## src/rtl/msdap_pkg.sv

```systemverilog
// msdap_pkg: shared word width, word type and transmitter state encoding.
package msdap_pkg;
    localparam int MSDAP_WORD_W = 40;
    typedef enum logic {TX_IDLE, TX_SHIFT} tx_state_t;
    typedef logic [MSDAP_WORD_W-1:0] msdap_word_t;
endpackage

```

## src/rtl/msdap_tx_shifter.sv

```systemverilog
// msdap_tx_shifter: parallel-load, MSB-first shift register with load/shift enables.
module msdap_tx_shifter
    import msdap_pkg::*;
#(
    parameter int W = MSDAP_WORD_W
) (
    input  logic         clk,
    input  logic         clear,
    input  logic         load,
    input  logic         shift,
    input  logic [W-1:0] din,
    output logic         msb
);
    logic [W-1:0] shift_q, shift_d;
    always_comb shift_d = load ? din : shift ? {shift_q[W-2:0], 1'b0} : shift_q;
    always_ff @(posedge clk) begin
        if (clear) shift_q <= '0;
        else       shift_q <= shift_d;
    end
    assign msb = shift_q[W-1];
endmodule

```

## src/rtl/msdap_serial_tx.sv

```systemverilog
// msdap_serial_tx: stages one L/R result pair and shifts it out MSB-first per frame.
// Optional MSDAP_TX_UNDERRUN_CNT_EN adds a saturating 16-bit underrun counter port.
module msdap_serial_tx
    import msdap_pkg::*;
#(
    parameter int WORD_W = MSDAP_WORD_W,
    parameter int CNT_W  = 6
) (
    input  logic              clk,
    input  logic              clear,
    input  logic              bit_en,
    input  logic              frame_start,
    input  logic              in_valid,
    output logic              in_ready,
    input  logic [WORD_W-1:0] data_l,
    input  logic [WORD_W-1:0] data_r,
    output logic              out_l,
    output logic              out_r,
    output logic              out_ready,
    output logic              underrun,
    output logic              frame_err
`ifdef MSDAP_TX_UNDERRUN_CNT_EN
    ,
    output logic [15:0]       underrun_cnt
`endif
);
    localparam logic [CNT_W-1:0] LAST = CNT_W'(WORD_W - 1);
    tx_state_t         state_q, state_d;
    logic              stage_full_q, stage_full_d;
    logic [WORD_W-1:0] stage_l_q, stage_l_d, stage_r_q, stage_r_d;
    logic [CNT_W-1:0]  bit_cnt_q, bit_cnt_d;
    logic              underrun_q, underrun_d;
    logic              frame_err_q, frame_err_d;
    logic              load, shift, msb_l, msb_r;
    always_comb begin
        state_d      = state_q;
        stage_full_d = stage_full_q;
        stage_l_d    = stage_l_q;
        stage_r_d    = stage_r_q;
        bit_cnt_d    = bit_cnt_q;
        underrun_d   = 1'b0;
        frame_err_d  = frame_err_q;
        load         = 1'b0;
        shift        = 1'b0;
        if (in_valid && !stage_full_q) begin
            stage_full_d = 1'b1;
            stage_l_d    = data_l;
            stage_r_d    = data_r;
        end
        if (state_q == TX_IDLE) begin
            if (frame_start && stage_full_q) begin
                load         = 1'b1;
                stage_full_d = 1'b0;
                bit_cnt_d    = '0;
                state_d      = TX_SHIFT;
            end else if (frame_start) begin
                underrun_d = 1'b1;
            end
        end else begin
            // A frame strobe mid-word never reloads, even on the final bit.
            if (frame_start) frame_err_d = 1'b1;
            if (bit_en) begin
                if (bit_cnt_q == LAST) begin
                    state_d = TX_IDLE;
                end else begin
                    shift     = 1'b1;
                    bit_cnt_d = bit_cnt_q + 1'b1;
                end
            end
        end
    end
    always_ff @(posedge clk) begin
        if (clear) begin
            state_q      <= TX_IDLE;
            stage_full_q <= 1'b0;
            stage_l_q    <= '0;
            stage_r_q    <= '0;
            bit_cnt_q    <= '0;
            underrun_q   <= 1'b0;
            frame_err_q  <= 1'b0;
        end else begin
            state_q      <= state_d;
            stage_full_q <= stage_full_d;
            stage_l_q    <= stage_l_d;
            stage_r_q    <= stage_r_d;
            bit_cnt_q    <= bit_cnt_d;
            underrun_q   <= underrun_d;
            frame_err_q  <= frame_err_d;
        end
    end
    msdap_tx_shifter #(.W(WORD_W)) u_shift_l (
        .clk(clk), .clear(clear), .load(load), .shift(shift), .din(stage_l_q), .msb(msb_l)
    );
    msdap_tx_shifter #(.W(WORD_W)) u_shift_r (
        .clk(clk), .clear(clear), .load(load), .shift(shift), .din(stage_r_q), .msb(msb_r)
    );
    assign out_ready = (state_q == TX_SHIFT);
    assign out_l     = out_ready & msb_l;
    assign out_r     = out_ready & msb_r;
    assign in_ready  = !stage_full_q;
    assign underrun  = underrun_q;
    assign frame_err = frame_err_q;
`ifdef MSDAP_TX_UNDERRUN_CNT_EN
    logic [15:0] ucnt_q, ucnt_d;
    always_comb ucnt_d = (underrun_q && ucnt_q != 16'hFFFF) ? ucnt_q + 16'd1 : ucnt_q;
    always_ff @(posedge clk) begin
        if (clear) ucnt_q <= '0;
        else       ucnt_q <= ucnt_d;
    end
    assign underrun_cnt = ucnt_q;
`endif
endmodule
```

## config.mk

```make
export PLATFORM = asap7
export DESIGN_NAME = msdap_serial_tx
export DESIGN_NICKNAME = d
export VERILOG_FILES = /design/src/rtl/msdap_pkg.sv /design/src/rtl/msdap_tx_shifter.sv /design/src/rtl/msdap_serial_tx.sv
export SDC_FILE = /design/constraint.sdc
export NUM_CORES = 1
export LEC_CHECK = 0
export BUFFER_PORTS_ARGS = -buffer_cell BUFx3_ASAP7_75t_R
export CAP_MARGIN = 15
export CORE_UTILIZATION = 51
export CORNER = BC
export CTS_CLUSTER_SIZE = 10
export DETAILED_ROUTE_END_ITERATION = 8
export PLACE_DENSITY = 0.72
export SYNTH_ARGS = -nofsm -noshare
export SYNTH_HDL_FRONTEND = slang
export SYNTH_HIERARCHICAL = 1
export SYNTH_MINIMUM_KEEP_SIZE = 0
export SYNTH_SLANG_ARGS = --single-unit
```

## constraint.sdc

```tcl
# times in ps, capacitances in fF
create_clock -name clk -period 630 [get_ports clk]
set_input_delay 63 -clock clk [delete_from_list [all_inputs] [get_ports clk]]
set_output_delay 63 -clock clk [all_outputs]
set_load 1 [all_outputs]
```

---- After elaboration in Yosys (flattened, before gate mapping) ----
Index checks and enable logic that the tools add are counted.
storage, ports and cells
  register bits after elaboration ......... 170
  input bits .............................. 85
  output and inout port bits .............. 6
operators by class
  bitwise gates (word level) .............. 2
  reduce and logical (&&, ||, !) cells .... 8
  multiplexer cells ....................... 19
  add/sub/neg operators ................... 1
  eq/ne operators ......................... 3
operator list
  operator                                                        number
  40-bit 2-to-1 mux                                               4
  6-bit 2-to-1 mux                                                4
  1-bit 2-to-1 mux                                                11
  6-bit by 1-bit adder with 6-bit output (second input constant)  1
  6-bit == test (second input constant)                           1
  2-bit inequality test (second input constant)                   2
  2-bit nonzero test                                              2
  3-bit AND reduction                                             1
  3-bit OR reduction                                              1
  1-bit AND                                                       2
  1-bit logical AND                                               2
  2-bit AND reduction                                             1
  1-bit logical NOT                                               1

---- Depth between registers and ports, before layout ----
Gate-level depths: netlist of run 1.
  depth in word-level cells ............... 6
  mapped depth ............................ 9

---- Cells and area by module ----
The synthesis of run 1 kept the hierarchy.
modules (own cells, without submodules)
  module            times used  area an instance (um2)  cells an instance
  msdap_tx_shifter  2           29.145                  225
  msdap_serial_tx   1           53.815                  417

---- Worst setup path before layout of run 1 ----
OpenSTA, ideal clock, no wires.
  path type ............................... in2reg
  from .................................... input frame_start
  to ...................................... register u_shift_l.shift_q[26]
  slack ................................... 418.1 ps
  buffers on the path ..................... 3
  arrival ................................. 196.6 ps
  cell stages on the path ................. 9
  path through ............................ NAND2x1 -> OR2x2 -> BUFx6f -> INVx1 -> OR2x2 -> INVx2 -> BUFx3 -> BUFx6f -> AO32x1
between the ends
  cells in the longest elaborated chain, start to end .. 4
ends and longest elaborated chain
  item                                                     RTL line                source
  start: declaration                                       msdap_serial_tx.sv:12   input logic frame_start,
  1-bit logical AND (*)                                    msdap_serial_tx.sv:51   if (frame_start && stage_full_q) begin
  1-bit 2-to-1 mux (*)                                     msdap_serial_tx.sv:51
  1-bit 2-to-1 mux (*)                                     msdap_serial_tx.sv:50   if (state_q == TX_IDLE) begin
  named net load                                           msdap_serial_tx.sv:34   logic load, shift, msb_l, msb_r;
  40-bit 2-to-1 mux or 2-bit nonzero test (tied branches)  n/a
  end signal: assignment                                   msdap_tx_shifter.sv:18  else shift_q <= shift_d;
  end: declaration                                         msdap_tx_shifter.sv:14  logic [W-1:0] shift_q, shift_d;
Mark *: on every way through the listed nets, which the timed path passes. The rest lies on a longest branch.
A chain may end at the register's enable or synchronous reset.

---- Worst setup path in the final report of run 1 ----
  from .................................... register state_q, in the netlist out_ready
  to ...................................... register u_shift_r.shift_q[12]
between the ends
  cells in the longest elaborated chain, start to end .. 2
ends and longest elaborated chain
  item                          RTL line                source
  start: declaration            msdap_serial_tx.sv:28   tx_state_t state_q, state_d;
  start signal: assignment      msdap_serial_tx.sv:82   state_q <= state_d;
  1-bit 2-to-1 mux              msdap_serial_tx.sv:50
  named net shift               msdap_serial_tx.sv:34
  2-bit nonzero test (no line)  n/a
  end signal: assignment        msdap_tx_shifter.sv:18
  end: declaration              msdap_tx_shifter.sv:14
The timed path passes the listed nets, and every way through them passes these cells.

==> results.py, run 1 <==
metrics = {
    "status": {
        "run_status": "finished clean",
    },
    "sta": {
        "fin_crit_ps": 344,
        "worst_slew_margin_rel_pct": 37.6,
        "hold_violations": 0,
        "timing_max_transition_violations_final": 0,
        "max_freq_mhz": 2900,
        "max_slew.worst_pin.slew_ps": 200,
        "setup_total_negative_slack_ps": 0,
        "final_clock_skew_ps": 7.70,
        "grt_setup_unrepaired": "false",
        "setup_viol_count_final": 0,
        "period_share_pct": 54.6,
    },
    "clock_network": {
        "cts_hold_buf": 0,
        "clock-sinks": 170,
        "post-cts-setup-buffers": 0,
        "clockRootBuffer": "BUFx4",
        "worstSkewPairLatency_ps": 66,
        "cts-resized-gates": 0,
        "cts_buffers": 17,
        "clk_pin_slew_ps": 15,
        "htree_levels": 4,
        "max_root_sink_buffers": 2,
        "clock_tree_from_tritoncts": "built",
    },
    "detailed_routing": {
        "m2_length_um": 822,
        "detail_route.drc_violations": 0,
        "drt_first_pass_iters": 4,
        "routed-wl-m3_um": 795,
        "vias_per_cell": 6.97,
        "ant_nets": 0,
        "detail_route.wirelength_um": 1830,
        "routed_length_per_instance_um": 1.78,
        "dr.first_iter.drc_count": 289,
        "via_count": 7175,
        "m4_layer_wire_length_in_the_routed_design_um": 158,
    },
    "finish": {
        "share_of_cells_above_drive_strength_1_pct": 34.1,
        "final_core_utilization_pct": 56.8,
        "fin_nets": 994,
        "layout.cell_area.non_filler_um2": 123,
        "synthToLayoutAreaGrowth_pct": 9.31,
        "antenna_cells": 0,
        "final_non_filler_cells": 1030,
    },
    "die": {
        "placement_rows": 54,
        "fp.dieW_um": 16.8,
        "die_h_um": 16.8,
        "core-area_um2": 216,
        "fp.dieArea_um2": 283,
        "floorplan.io_pins": 91,
        "start_util_pct": 52.0,
    },
    "hold_path": {
        "hold_start": "frame_start",
        "worstHoldPathType": "in -> reg",
        "timing.hold.worst_endpoint": "underrun$_SDFF_PP0_",
        "hold_depth": 2,
    },
    "grt": {
        "largest_net_degree_at_the_start_of_global_routing": 91,
        "grt_usage_pct": 7.91,
        "grt_remaining_overflow": 0,
        "grt_pass1_wl_um": 3020,
        "grt_pass1_vias": 6769,
    },
    "synthesis": {
        "yosys-top-cells-area": "DFFHQNx1 (44%), NAND2x1 (19%), OA211x2 (9.1%)",
        "synth_seq_area_share_pct": 44.2,
        "main_combinational_cell_family_by_area_after_synthesis": "simple AND/OR/NAND/NOR gates",
        "synthesis.instances": 867,
        "synth_top_area_cell": "DFFHQNx1",
        "post_synth_instance_area_um2": 112,
        "synth_simple_gate_area_share_pct": 27.5,
        "post_synth_fa_ha_maj_area_fraction_pct": 0,
        "synth_fp_nets": 952,
        "netlist-cell-type-count": 24,
        "yosys.area_share.xor_xnor_pct": 0,
        "synth.yosys.warnings": 34,
        "synth.ff_latch_count": 170,
        "post_synth.cell_area_avg_um2": 0.129,
        "synth_top_area_share_pct": 44.2,
        "synth-compound-area-share_pct": 18.5,
    },
    "worst_setup_path": {
        "end_kind": "flip-flop",
        "critical_path_arrival_ps": 396,
        "timing_worst_setup_path_type": "reg -> reg",
        "reg2reg_from": "out_ready$_SDFF_PP0_",
        "timing.rr.end": "u_shift_r/shift_q[12]$_SDFFE_PP0P_",
        "critical_path.startpoint_type": "flip-flop",
        "required_time_of_the_critical_path_ps": 682,
        "worst_r2r_path_depth": 6,
        "critPathMaxFanout": 39,
        "reg2reg_setup_slack_ps": 286,
    },
    "placement": {
        "buffer_ports.inserted": 90,
        "globalplace.congestion": 0.538,
        "detailedPlacementHpwl_um": 1100,
        "detailed_place.area_um2": 117,
        "dp_cells": 998,
    },
    "pwr": {
        "total_power_uw": 986,
        "pwr_dens_mw_per_mm2": 8040,
        "p_leak_nw": 79.1,
        "ir_drop_uv": 2520,
    },
    "run": {
        "drv_cap": 0,
    },
}
==> sequential cells by signal, summed over array words and instances, names as in the netlist <==
signal             count
stage_l_q             40
out_ready              1
u_shift_r/shift_q     40
bit_cnt_q              6
u_shift_l/shift_q     40
frame_err              1
underrun               1
stage_r_q             40
stage_full_q           1
==> final cells by class <==
class	instances	area, µm²
fill	1134	93.2
multi-input combinational	526	51.5
sequential	170	49.6
timing repair buffer	93	8.14
clock buffer	26	5.07
inverter	101	4.55
tap	108	3.15
clock inverter	6	0.554
==> synthesized netlist by cell type <==
cell type,instances
OR2x2,3
AO21x1,2
OA21x2,4
AOI21x1,3
NOR3x1,1
NAND2x1,240
AND3x1,5
OA211x2,87
BUFx3,8
AND2x2,85
AO32x1,79
NOR2x1,2
AND4x1,6
OR4x1,2
DFFHQNx1,170
INVx2,4
INVx1,95
BUFx12f,4
INVx3,2
BUFx2,51
OR3x1,4
BUFx6f,7
NAND2x2,1
OA31x2,2
==> layer usage <==
layer	part of all wire (%)	GRT usage [%]	vias up
M1	-	-	2975
M2	45	20.4	3729
M3	43	13.8	410
M4	8.6	2.51	61
M5	2.9	2.25	0
M6	0	0	0
M7	0	0	-
==> report_power, final <==
part / total (mW) / internal [mW] / switching [mW] / leakage (nW)
combinational: 0.127 / 0.0678 / 0.0586 / 46.3
clock: 0.389 / 0.230 / 0.159 / 5.22
sequential: 0.470 / 0.447 / 0.0231 / 27.6
==> cells by family (layout without fill, tap and decap cells) <==
kind of cell           after synthesis  after routing
DFF                                170            170
buffers and inverters              171            226
and+or+nand+nor                    349            349
AOI/OAI and AO/OA                  177            177
==> cell usage in the layout (no fill, tap or decap), drive strengths merged <==
cell type,synthesis,layout
NAND2,241,241
DFFHQN,170,170
BUF,70,119
INV,101,107
OA211,87,87
AND2,85,85
AO32,79,79
AND4,6,6
AND3,5,5
OR3,4,4
OA21,4,4
OR2,3,3
AOI21,3,3
OR4,2,2
OA31,2,2
AO21,2,2
NOR2,2,2
NOR3,1,1
==> worst max path at each step <==
stage	startpoint	depth (start not counted)	slack [ps]	end
2_1_floorplan	frame_start	9	418	u_shift_l/shift_q[26]$_SDFFE_PP0P_
3_3_place_gp	frame_start	7	307	u_shift_l/shift_q[36]$_SDFFE_PP0P_
3_5_place_dp	frame_start	7	306	u_shift_l/shift_q[36]$_SDFFE_PP0P_
4_1_cts	bit_cnt_q[0]$_SDFFE_PP0P_	6	312	u_shift_l/shift_q[30]$_SDFFE_PP0P_
5_1_grt	out_ready$_SDFF_PP0_	6	294	u_shift_r/shift_q[12]$_SDFFE_PP0P_
6_report	out_ready$_SDFF_PP0_	6	286	u_shift_r/shift_q[12]$_SDFFE_PP0P_
==> stage by stage <==
stage,hold WS (ps),setup slack (ps)
after floorplan,44.9,418
after global placement,46.7,307
after detailed placement,47.4,306
after CTS,8.77,312
after global routing,7.64,294
final,10.2,286
==> worst max-delay path: stages, from the launching register on <==
cell,delay [ps]
DFFHQNx1,51
INVx2,29
AND2x2,24
AND2x2,67
INVx3,65
NAND2x1,26
AO32x1,20
(Power assumes the default switching activity.)
==> run 2, diff against run 1 <==
ABC_AREA = 1   (was not set)
PLACE_DENSITY = 0.75   (was 0.72)
clock period = 300 ps   (was 630 ps; I/O delays follow)
==> run 2 against run 1 <==
  * The flow now finishes with violations (slew limit)
  * Combinational power rose by 140%
  * Flip-flop and latch count unchanged
  * Critical path depth fell by 1
  * Wire length is 13% higher
  * Clock power increased by 110%
  * Setup slack lost 240 ps
  * Total power up 110%
  * Cell count is 34% higher
  * Synthesized cell count increased by 19%
  * Via count grew 17%
  * Global-route usage increased by 0.28 points
==> results.py, run 2 <==
metrics = {
    "status": {
        "run_status": "complete, but fails checks",
        "violations": "slew limit",
    },
    "die": {
        "floorplan.io_pins": 91,
        "fp.dieArea_um2": 313,
        "placement_rows": 57,
        "start_util_pct": 52.1,
        "die_h_um": 17.7,
        "core-area_um2": 241,
        "fp.dieW_um": 17.7,
    },
    "clock_network": {
        "htree_levels": 4,
        "cts-resized-gates": 0,
        "clock-sinks": 170,
        "clock_tree_from_tritoncts": "built",
        "post-cts-setup-buffers": 0,
        "cts_hold_buf": 166,
        "clockRootBuffer": "BUFx4",
        "clk_pin_slew_ps": 14,
        "cts_buffers": 17,
        "worstSkewPairLatency_ps": 68,
        "max_root_sink_buffers": 2,
    },
    "synthesis": {
        "yosys.cell_count.top_type": "INVx1",
        "synthesis.instances": 1030,
        "synth.top_cells.by_count": "INVx1 (171), DFFHQNx1 (170), NAND2x1 (169)",
        "yosys-top-cells-area": "DFFHQNx1 (40%), NAND2x1 (12%), AOI21x1 (8.3%)",
        "netlist-cell-type-count": 23,
        "asr_flop_ratio_synth_pct": 0,
        "synth_top_area_share_pct": 39.5,
        "synth.yosys.warnings": 34,
        "synth_top_area_cell": "DFFHQNx1",
        "synth_fp_nets": 1115,
        "synth-main-ff-cell": "DFFHQNx1",
        "synth.ff_latch_count": 170,
        "synth_seq_area_share_pct": 39.5,
        "post_synth.cell_area_avg_um2": 0.122,
        "post_synth_instance_area_um2": 125,
    },
    "sta": {
        "setup_total_negative_slack_ps": 0,
        "timing_max_transition_violations_final": 47,
        "setup_viol_count_final": 0,
        "worst_slew_margin_rel_pct": -19.5,
        "hold_violations": 0,
        "fin_crit_ps": 256,
        "final_clock_skew_ps": 10.0,
        "max_freq_mhz": 3900,
        "grt_setup_unrepaired": "false",
        "period_share_pct": 85.4,
        "holdWs_ps": 4.66,
        "max_slew.worst_pin.slew_ps": 382,
    },
    "placement": {
        "globalplace.congestion": 0.527,
        "buffer_ports.inserted": 90,
        "dp_cells": 1179,
        "detailedPlacementHpwl_um": 1240,
    },
    "grt": {
        "grt_usage_pct": 8.20,
        "largest_net_degree_at_the_start_of_global_routing": 87,
        "grt_pass1_wl_um": 3530,
        "grt_remaining_overflow": 0,
        "grt_pass1_vias": 8229,
    },
    "finish": {
        "synthToLayoutAreaGrowth_pct": 19.6,
        "share_of_cells_above_drive_strength_1_pct": 38.4,
        "fin_nets": 1336,
        "most-common-layout-cells": "INVx1 (170), DFFHQNx1 (170), BUFx2 (169)",
        "final_non_filler_cells": 1378,
        "fillers": 1220,
        "antenna_cells": 0,
        "layout.area.seq_um2": 49.6,
        "multiInputGateArea_um2": 61.9,
    },
    "hold_path": {
        "timing.hold.worst_endpoint": "stage_l_q[9]$_SDFFE_PP0P_",
        "hold_depth": 4,
        "hold_start": "data_l[9]",
        "worstHoldPathType": "in -> reg",
    },
    "pwr": {
        "p_clk_share_pct": 39.1,
        "ir_drop_uv": 4420,
        "power_switching_uw": 526,
        "power_frac_seq_pct": 45.7,
        "power.switching_fraction_pct": 25.7,
        "internal-power_mw": 1.52,
        "pwr_dens_mw_per_mm2": 13600,
        "comb_power_share_pct": 15.2,
        "p_leak_nw": 92.7,
    },
    "worst_setup_path": {
        "worst_r2r_path_depth": 5,
        "reg2reg_setup_slack_ps": 44,
        "end_kind": "flip-flop",
        "critical_path_arrival_ps": 307,
        "required_time_of_the_critical_path_ps": 351,
        "critPathMaxFanout": 71,
        "reg2reg_from": "out_ready$_SDFF_PP0_",
        "timing_worst_setup_path_type": "reg -> reg",
        "timing.rr.end": "u_shift_l/shift_q[34]$_SDFFE_PP0P_",
        "critical_path.startpoint_type": "flip-flop",
    },
    "run": {
        "drv_cap": 0,
    },
    "detailed_routing": {
        "dr.first_iter.drc_count": 213,
        "vias_per_cell": 6.11,
        "detail_route.wirelength_um": 2060,
        "detail_route.drc_violations": 0,
        "ant_nets": 0,
        "drt_first_pass_iters": 3,
        "routed_length_per_instance_um": 1.50,
        "via_count": 8415,
    },
}
[run 2: changes by cell type after synthesis, sizes merged, moves of 5 or more]
cell	delta
NAND2	-70
INV	+75
OA211	-6
NOR2	+87
AO32	-79
OAI21	+81
AND4	-5
NAND3	+6
AOI21	+86
[run 2: logic make-up after synthesis]
family | after synthesis | share of synthesized area, %
simple gates | 351 | 25.2
compound gates | 259 | 24.0
buf+inv | 250 | 11.3
flops | 170 | 39.5
[run 2: how the worst max path moves through the flow]
| stage | startpoint | to | slack, ps |
|---|---|---|---|
| 6_report | out_ready$_SDFF_PP0_ | u_shift_l/shift_q[34]$_SDFFE_PP0P_ | 44 |
| 5_1_grt | stage_full_q$_SDFF_PP0_ | u_shift_l/shift_q[34]$_SDFFE_PP0P_ | 38 |
| 4_1_cts | out_ready$_SDFF_PP0_ | u_shift_l/shift_q[34]$_SDFFE_PP0P_ | 56 |
| 3_5_place_dp | out_ready$_SDFF_PP0_ | u_shift_l/shift_q[25]$_SDFFE_PP0P_ | 60 |
| 3_3_place_gp | bit_cnt_q[0]$_SDFFE_PP0P_ | u_shift_r/shift_q[0]$_SDFFE_PP0P_ | 62 |
| 2_1_floorplan | bit_cnt_q[0]$_SDFFE_PP0P_ | u_shift_l/shift_q[27]$_SDFFE_PP0P_ | 64 |
[run 2: power groups by stage]
stage / Sequential (mW) / Combinational [mW] / Clock [mW]
6_report: 0.935 / 0.310 / 0.800
5_1_grt: 0.937 / 0.325 / 0.832
4_1_cts: 0.936 / 0.310 / 0.808
3_5_place_dp: 0.961 / 0.261 / 0
3_3_place_gp: 0.961 / 0.261 / 0
2_1_floorplan: 0.957 / 0.226 / 0
[run 2: metal layers]
layer / vias up / share of wire (%) / wire length [µm] / GRT usage, %
M1: 3645 / - / - / -
M2: 4437 / 45 / 927 / 19.6
M3: 278 / 47 / 961 / 15.8
M4: 55 / 5.2 / 107 / 1.98
M5: 0 / 3.2 / 65 / 2.71
M6: 0 / 0 / 0 / 0
M7: - / 0 / 0 / 0
[run 2: final cells by class]
cell class	instances	share of cell area (%)
clock buffer	25	3.25
clock inverter	7	0.398
inverter	176	5.19
multi-input combinational	610	41.2
sequential	170	33.0
tap	114	2.21
timing repair buffer	276	14.7
[run 2: worst max-delay path, cell delays in order, from the launching register on]
cell	delay (ps)
DFFHQNx1	60
AND3x4	53
BUFx6f	39
AND2x2	36
OAI21x1	11
AOI21x1	8
[run 2: per-stage QoR]
step,worst slack (ps),area (µm²),util [%],power (mW)
detailed placement,59.7,132,55.0,1.22
CTS,55.5,150,62.3,2.05
global route,38.2,150,62.3,2.09
finish,43.7,150,62.3,2.04
floorplan,63.5,125,-,1.18
global placement,61.6,132,55.0,1.22
==> run 3, diff against run 2 <==
ABC_AREA = not set   (was 1)
CORE_MARGIN = 1.5   (was not set)
==> run 3 against run 2 <==
  * The run now ends clean
  * Core utilization rose by 1.2 points
  * Clock skew fell by 5.4 ps
  * Flip-flop and latch count did not move
  * Via count fell by 3.8%
  * Clock power rose by 2.6%
  * Fmax rose by 2.4%
  * Global-route usage fell by 0.15 points
  * Non-clock buffer count rose by 1
  * Final area fell by 8.7%
  * Wire length rose by 2.4%
  * Largest power group unchanged
==> results.py, run 3 (same netlist as run 1, synthesis figures left out) <==
metrics = {
    "status": {
        "run_status": "finished clean",
    },
    "worst_setup_path": {
        "reg2reg_setup_slack_ps": 50,
        "critPathCapture": "u_shift_l/shift_q[0]$_SDFFE_PP0P_",
        "timing.rr.end": "u_shift_l/shift_q[0]$_SDFFE_PP0P_",
        "end_kind": "flip-flop",
        "max_stage_delay_ps": 54,
        "required_time_of_the_critical_path_ps": 352,
        "worst_setup_path_startpoint": "out_ready$_SDFF_PP0_",
        "worst_r2r_path_depth": 6,
        "critical_path_arrival_ps": 302,
        "cp_common_cell": "AND2x2",
        "critPathMaxFanout": 35,
        "critical_path.startpoint_type": "flip-flop",
        "timing_worst_setup_path_type": "reg -> reg",
        "crit_path_top_delay_cell": "DFFHQNx1",
        "critical_path.cell_chain": "INVx2, AND2x2, AND2x2, BUFx3, OR3x1, AOI21x1",
        "reg2reg_from": "out_ready$_SDFF_PP0_",
        "cp_num_buf_inv": 2,
        "timing.critical_path.depth": 6,
        "critical-path-top-delay-family": "simple AND/OR/NAND/NOR gates",
    },
    "die": {
        "fp.dieW_um": 17.8,
        "start_util_pct": 52.0,
        "placement_rows": 54,
        "floorplan.io_pins": 91,
        "core-area_um2": 216,
        "die_h_um": 17.8,
        "fp.dieArea_um2": 318,
    },
    "pwr": {
        "pwr_dens_mw_per_mm2": 15500,
        "comb_power_share_pct": 14.8,
        "internal-power_mw": 1.57,
        "power_frac_seq_pct": 46.5,
        "power.switching_fraction_pct": 26.1,
        "ir_drop_uv": 6520,
        "p_clk_share_pct": 38.7,
        "p_leak_nw": 88.3,
        "total_power_mw": 2.12,
        "power_switching_uw": 554,
    },
    "detailed_routing": {
        "detail_route.wirelength_um": 2110,
        "dr.first_iter.drc_count": 230,
        "vias_per_cell": 6.67,
        "detail_route.drc_violations": 0,
        "ant_nets": 0,
        "via_count": 8098,
        "routed_length_per_instance_um": 1.74,
        "drt_first_pass_iters": 4,
    },
    "grt": {
        "grt_pass1_wl_um": 3500,
        "grt_usage_pct": 8.05,
        "grt_remaining_overflow": 0,
        "grt_pass1_vias": 7776,
        "largest_net_degree_at_the_start_of_global_routing": 52,
    },
    "sta": {
        "final_clock_skew_ps": 4.60,
        "setup_total_negative_slack_ps": 0,
        "setup_viol_count_final": 0,
        "max_freq_mhz": 4000,
        "worst_slew_margin_rel_pct": 59.9,
        "fin_crit_ps": 250,
        "timing_max_transition_violations_final": 0,
        "period_share_pct": 83.4,
        "hold_violations": 0,
        "setup_slack_ps": 49.8,
        "max_slew.worst_pin.slew_ps": 128,
        "grt_setup_unrepaired": "false",
    },
    "finish": {
        "fin_nets": 1178,
        "fillers": 1098,
        "layout.cell_area.non_filler_um2": 137,
        "share_of_cells_above_drive_strength_1_pct": 45.0,
        "most-common-layout-cells": "NAND2x1 (240), DFFHQNx1 (170), BUFx2 (169)",
        "most_common_library_cell_in_the_layout_ignoring_fill_and_taps": "NAND2x1",
        "final_non_filler_cells": 1214,
        "synthToLayoutAreaGrowth_pct": 22.3,
        "antenna_cells": 0,
    },
    "clock_network": {
        "cts-resized-gates": 0,
        "clk_pin_slew_ps": 15,
        "cts_buffers": 17,
        "clock_tree_from_tritoncts": "built",
        "worstSkewPairLatency_ps": 64,
        "post-cts-setup-buffers": 0,
        "clockRootBuffer": "BUFx4",
        "clock-sinks": 170,
        "htree_levels": 4,
        "cts_hold_buf": 169,
        "max_root_sink_buffers": 2,
    },
    "run": {
        "drv_cap": 0,
    },
    "placement": {
        "detailed_place.area_um2": 118,
        "globalplace.congestion": 0.521,
        "dp_worst_setup_slack_ps": 65.1,
        "dp_cells": 1013,
        "detailedPlacementHpwl_um": 1240,
        "buffer_ports.inserted": 90,
    },
    "hold_path": {
        "worstHoldPathType": "in -> reg",
        "hold_start": "frame_start",
    },
}
## run 3: cell types whose count changed in the layout (fill, tap and decap cells not counted), moves of 6 or more
cell,previous run,this run
OA211x2,81,87
AO32x1,0,79
OAI21x1,81,0
AOI21x1,89,3
NAND3x1,6,0
INVx1,170,94
NOR2x1,85,2
NAND2x1,168,240
## run 3: final cells by class
type	count	area [µm²]	share of cell area, %
clock buffers	20	4.48	3.27
clock inverters	12	1.81	1.32
inverters	101	4.55	3.32
multi-input cells	526	51.5	37.6
flip-flops and latches	170	49.6	36.2
well taps	108	3.15	2.30
repair buffers	277	22.0	16.1
## run 3: metal layers
metal	global-route usage, %	vias up	wire [µm]
M7	0	-	0
M2	19.2	4301	878
M3	15.3	396	999
M6	0	0	0
M4	2.34	58	151
M5	2.70	0	80
M1	-	3343	-
## run 3: how the worst min path moves through the flow
| stage | cells after the start | end | slack (ps) |
|---|---|---|---|
| 2_1_floorplan | 1 | out_ready$_SDFF_PP0_ | 25 |
| 3_3_place_gp | 2 | underrun$_SDFF_PP0_ | 45 |
| 3_5_place_dp | 2 | underrun$_SDFF_PP0_ | 45 |
| 4_1_cts | 4 | frame_err$_SDFFE_PP0P_ | 1 |
| 5_1_grt | 4 | frame_err$_SDFFE_PP0P_ | 0.9 |
| 6_report | 4 | frame_err$_SDFFE_PP0P_ | 4 |
## run 3: worst min-delay path: cells and delay by family
kind / cells / cell delay [ps]
AO/OA/AOI/OAI: 1 / 13
buffers and inverters: 2 / 23
AND/OR/NAND/NOR: 1 / 13
## run 3: through the flow
| stage | utilization, % | hold slack, ps |
|---|---|---|
| final | 63.5 | 3.69 |
| after global routing | 63.5 | 0.934 |
| after CTS | 63.5 | 1.14 |
| after detailed placement | 54.9 | 45.4 |
| after global placement | 54.9 | 44.6 |
| after floorplan | - | 24.7 |
## run 3: power by group through the flow
stage / logic, mW / registers (mW) / clock network (mW)
after global routing: 0.330 / 0.990 / 0.852
final: 0.314 / 0.987 / 0.821
after global placement: 0.261 / 1.01 / 0
after detailed placement: 0.262 / 1.01 / 0
after floorplan: 0.222 / 1.01 / 0
after CTS: 0.312 / 0.988 / 0.828
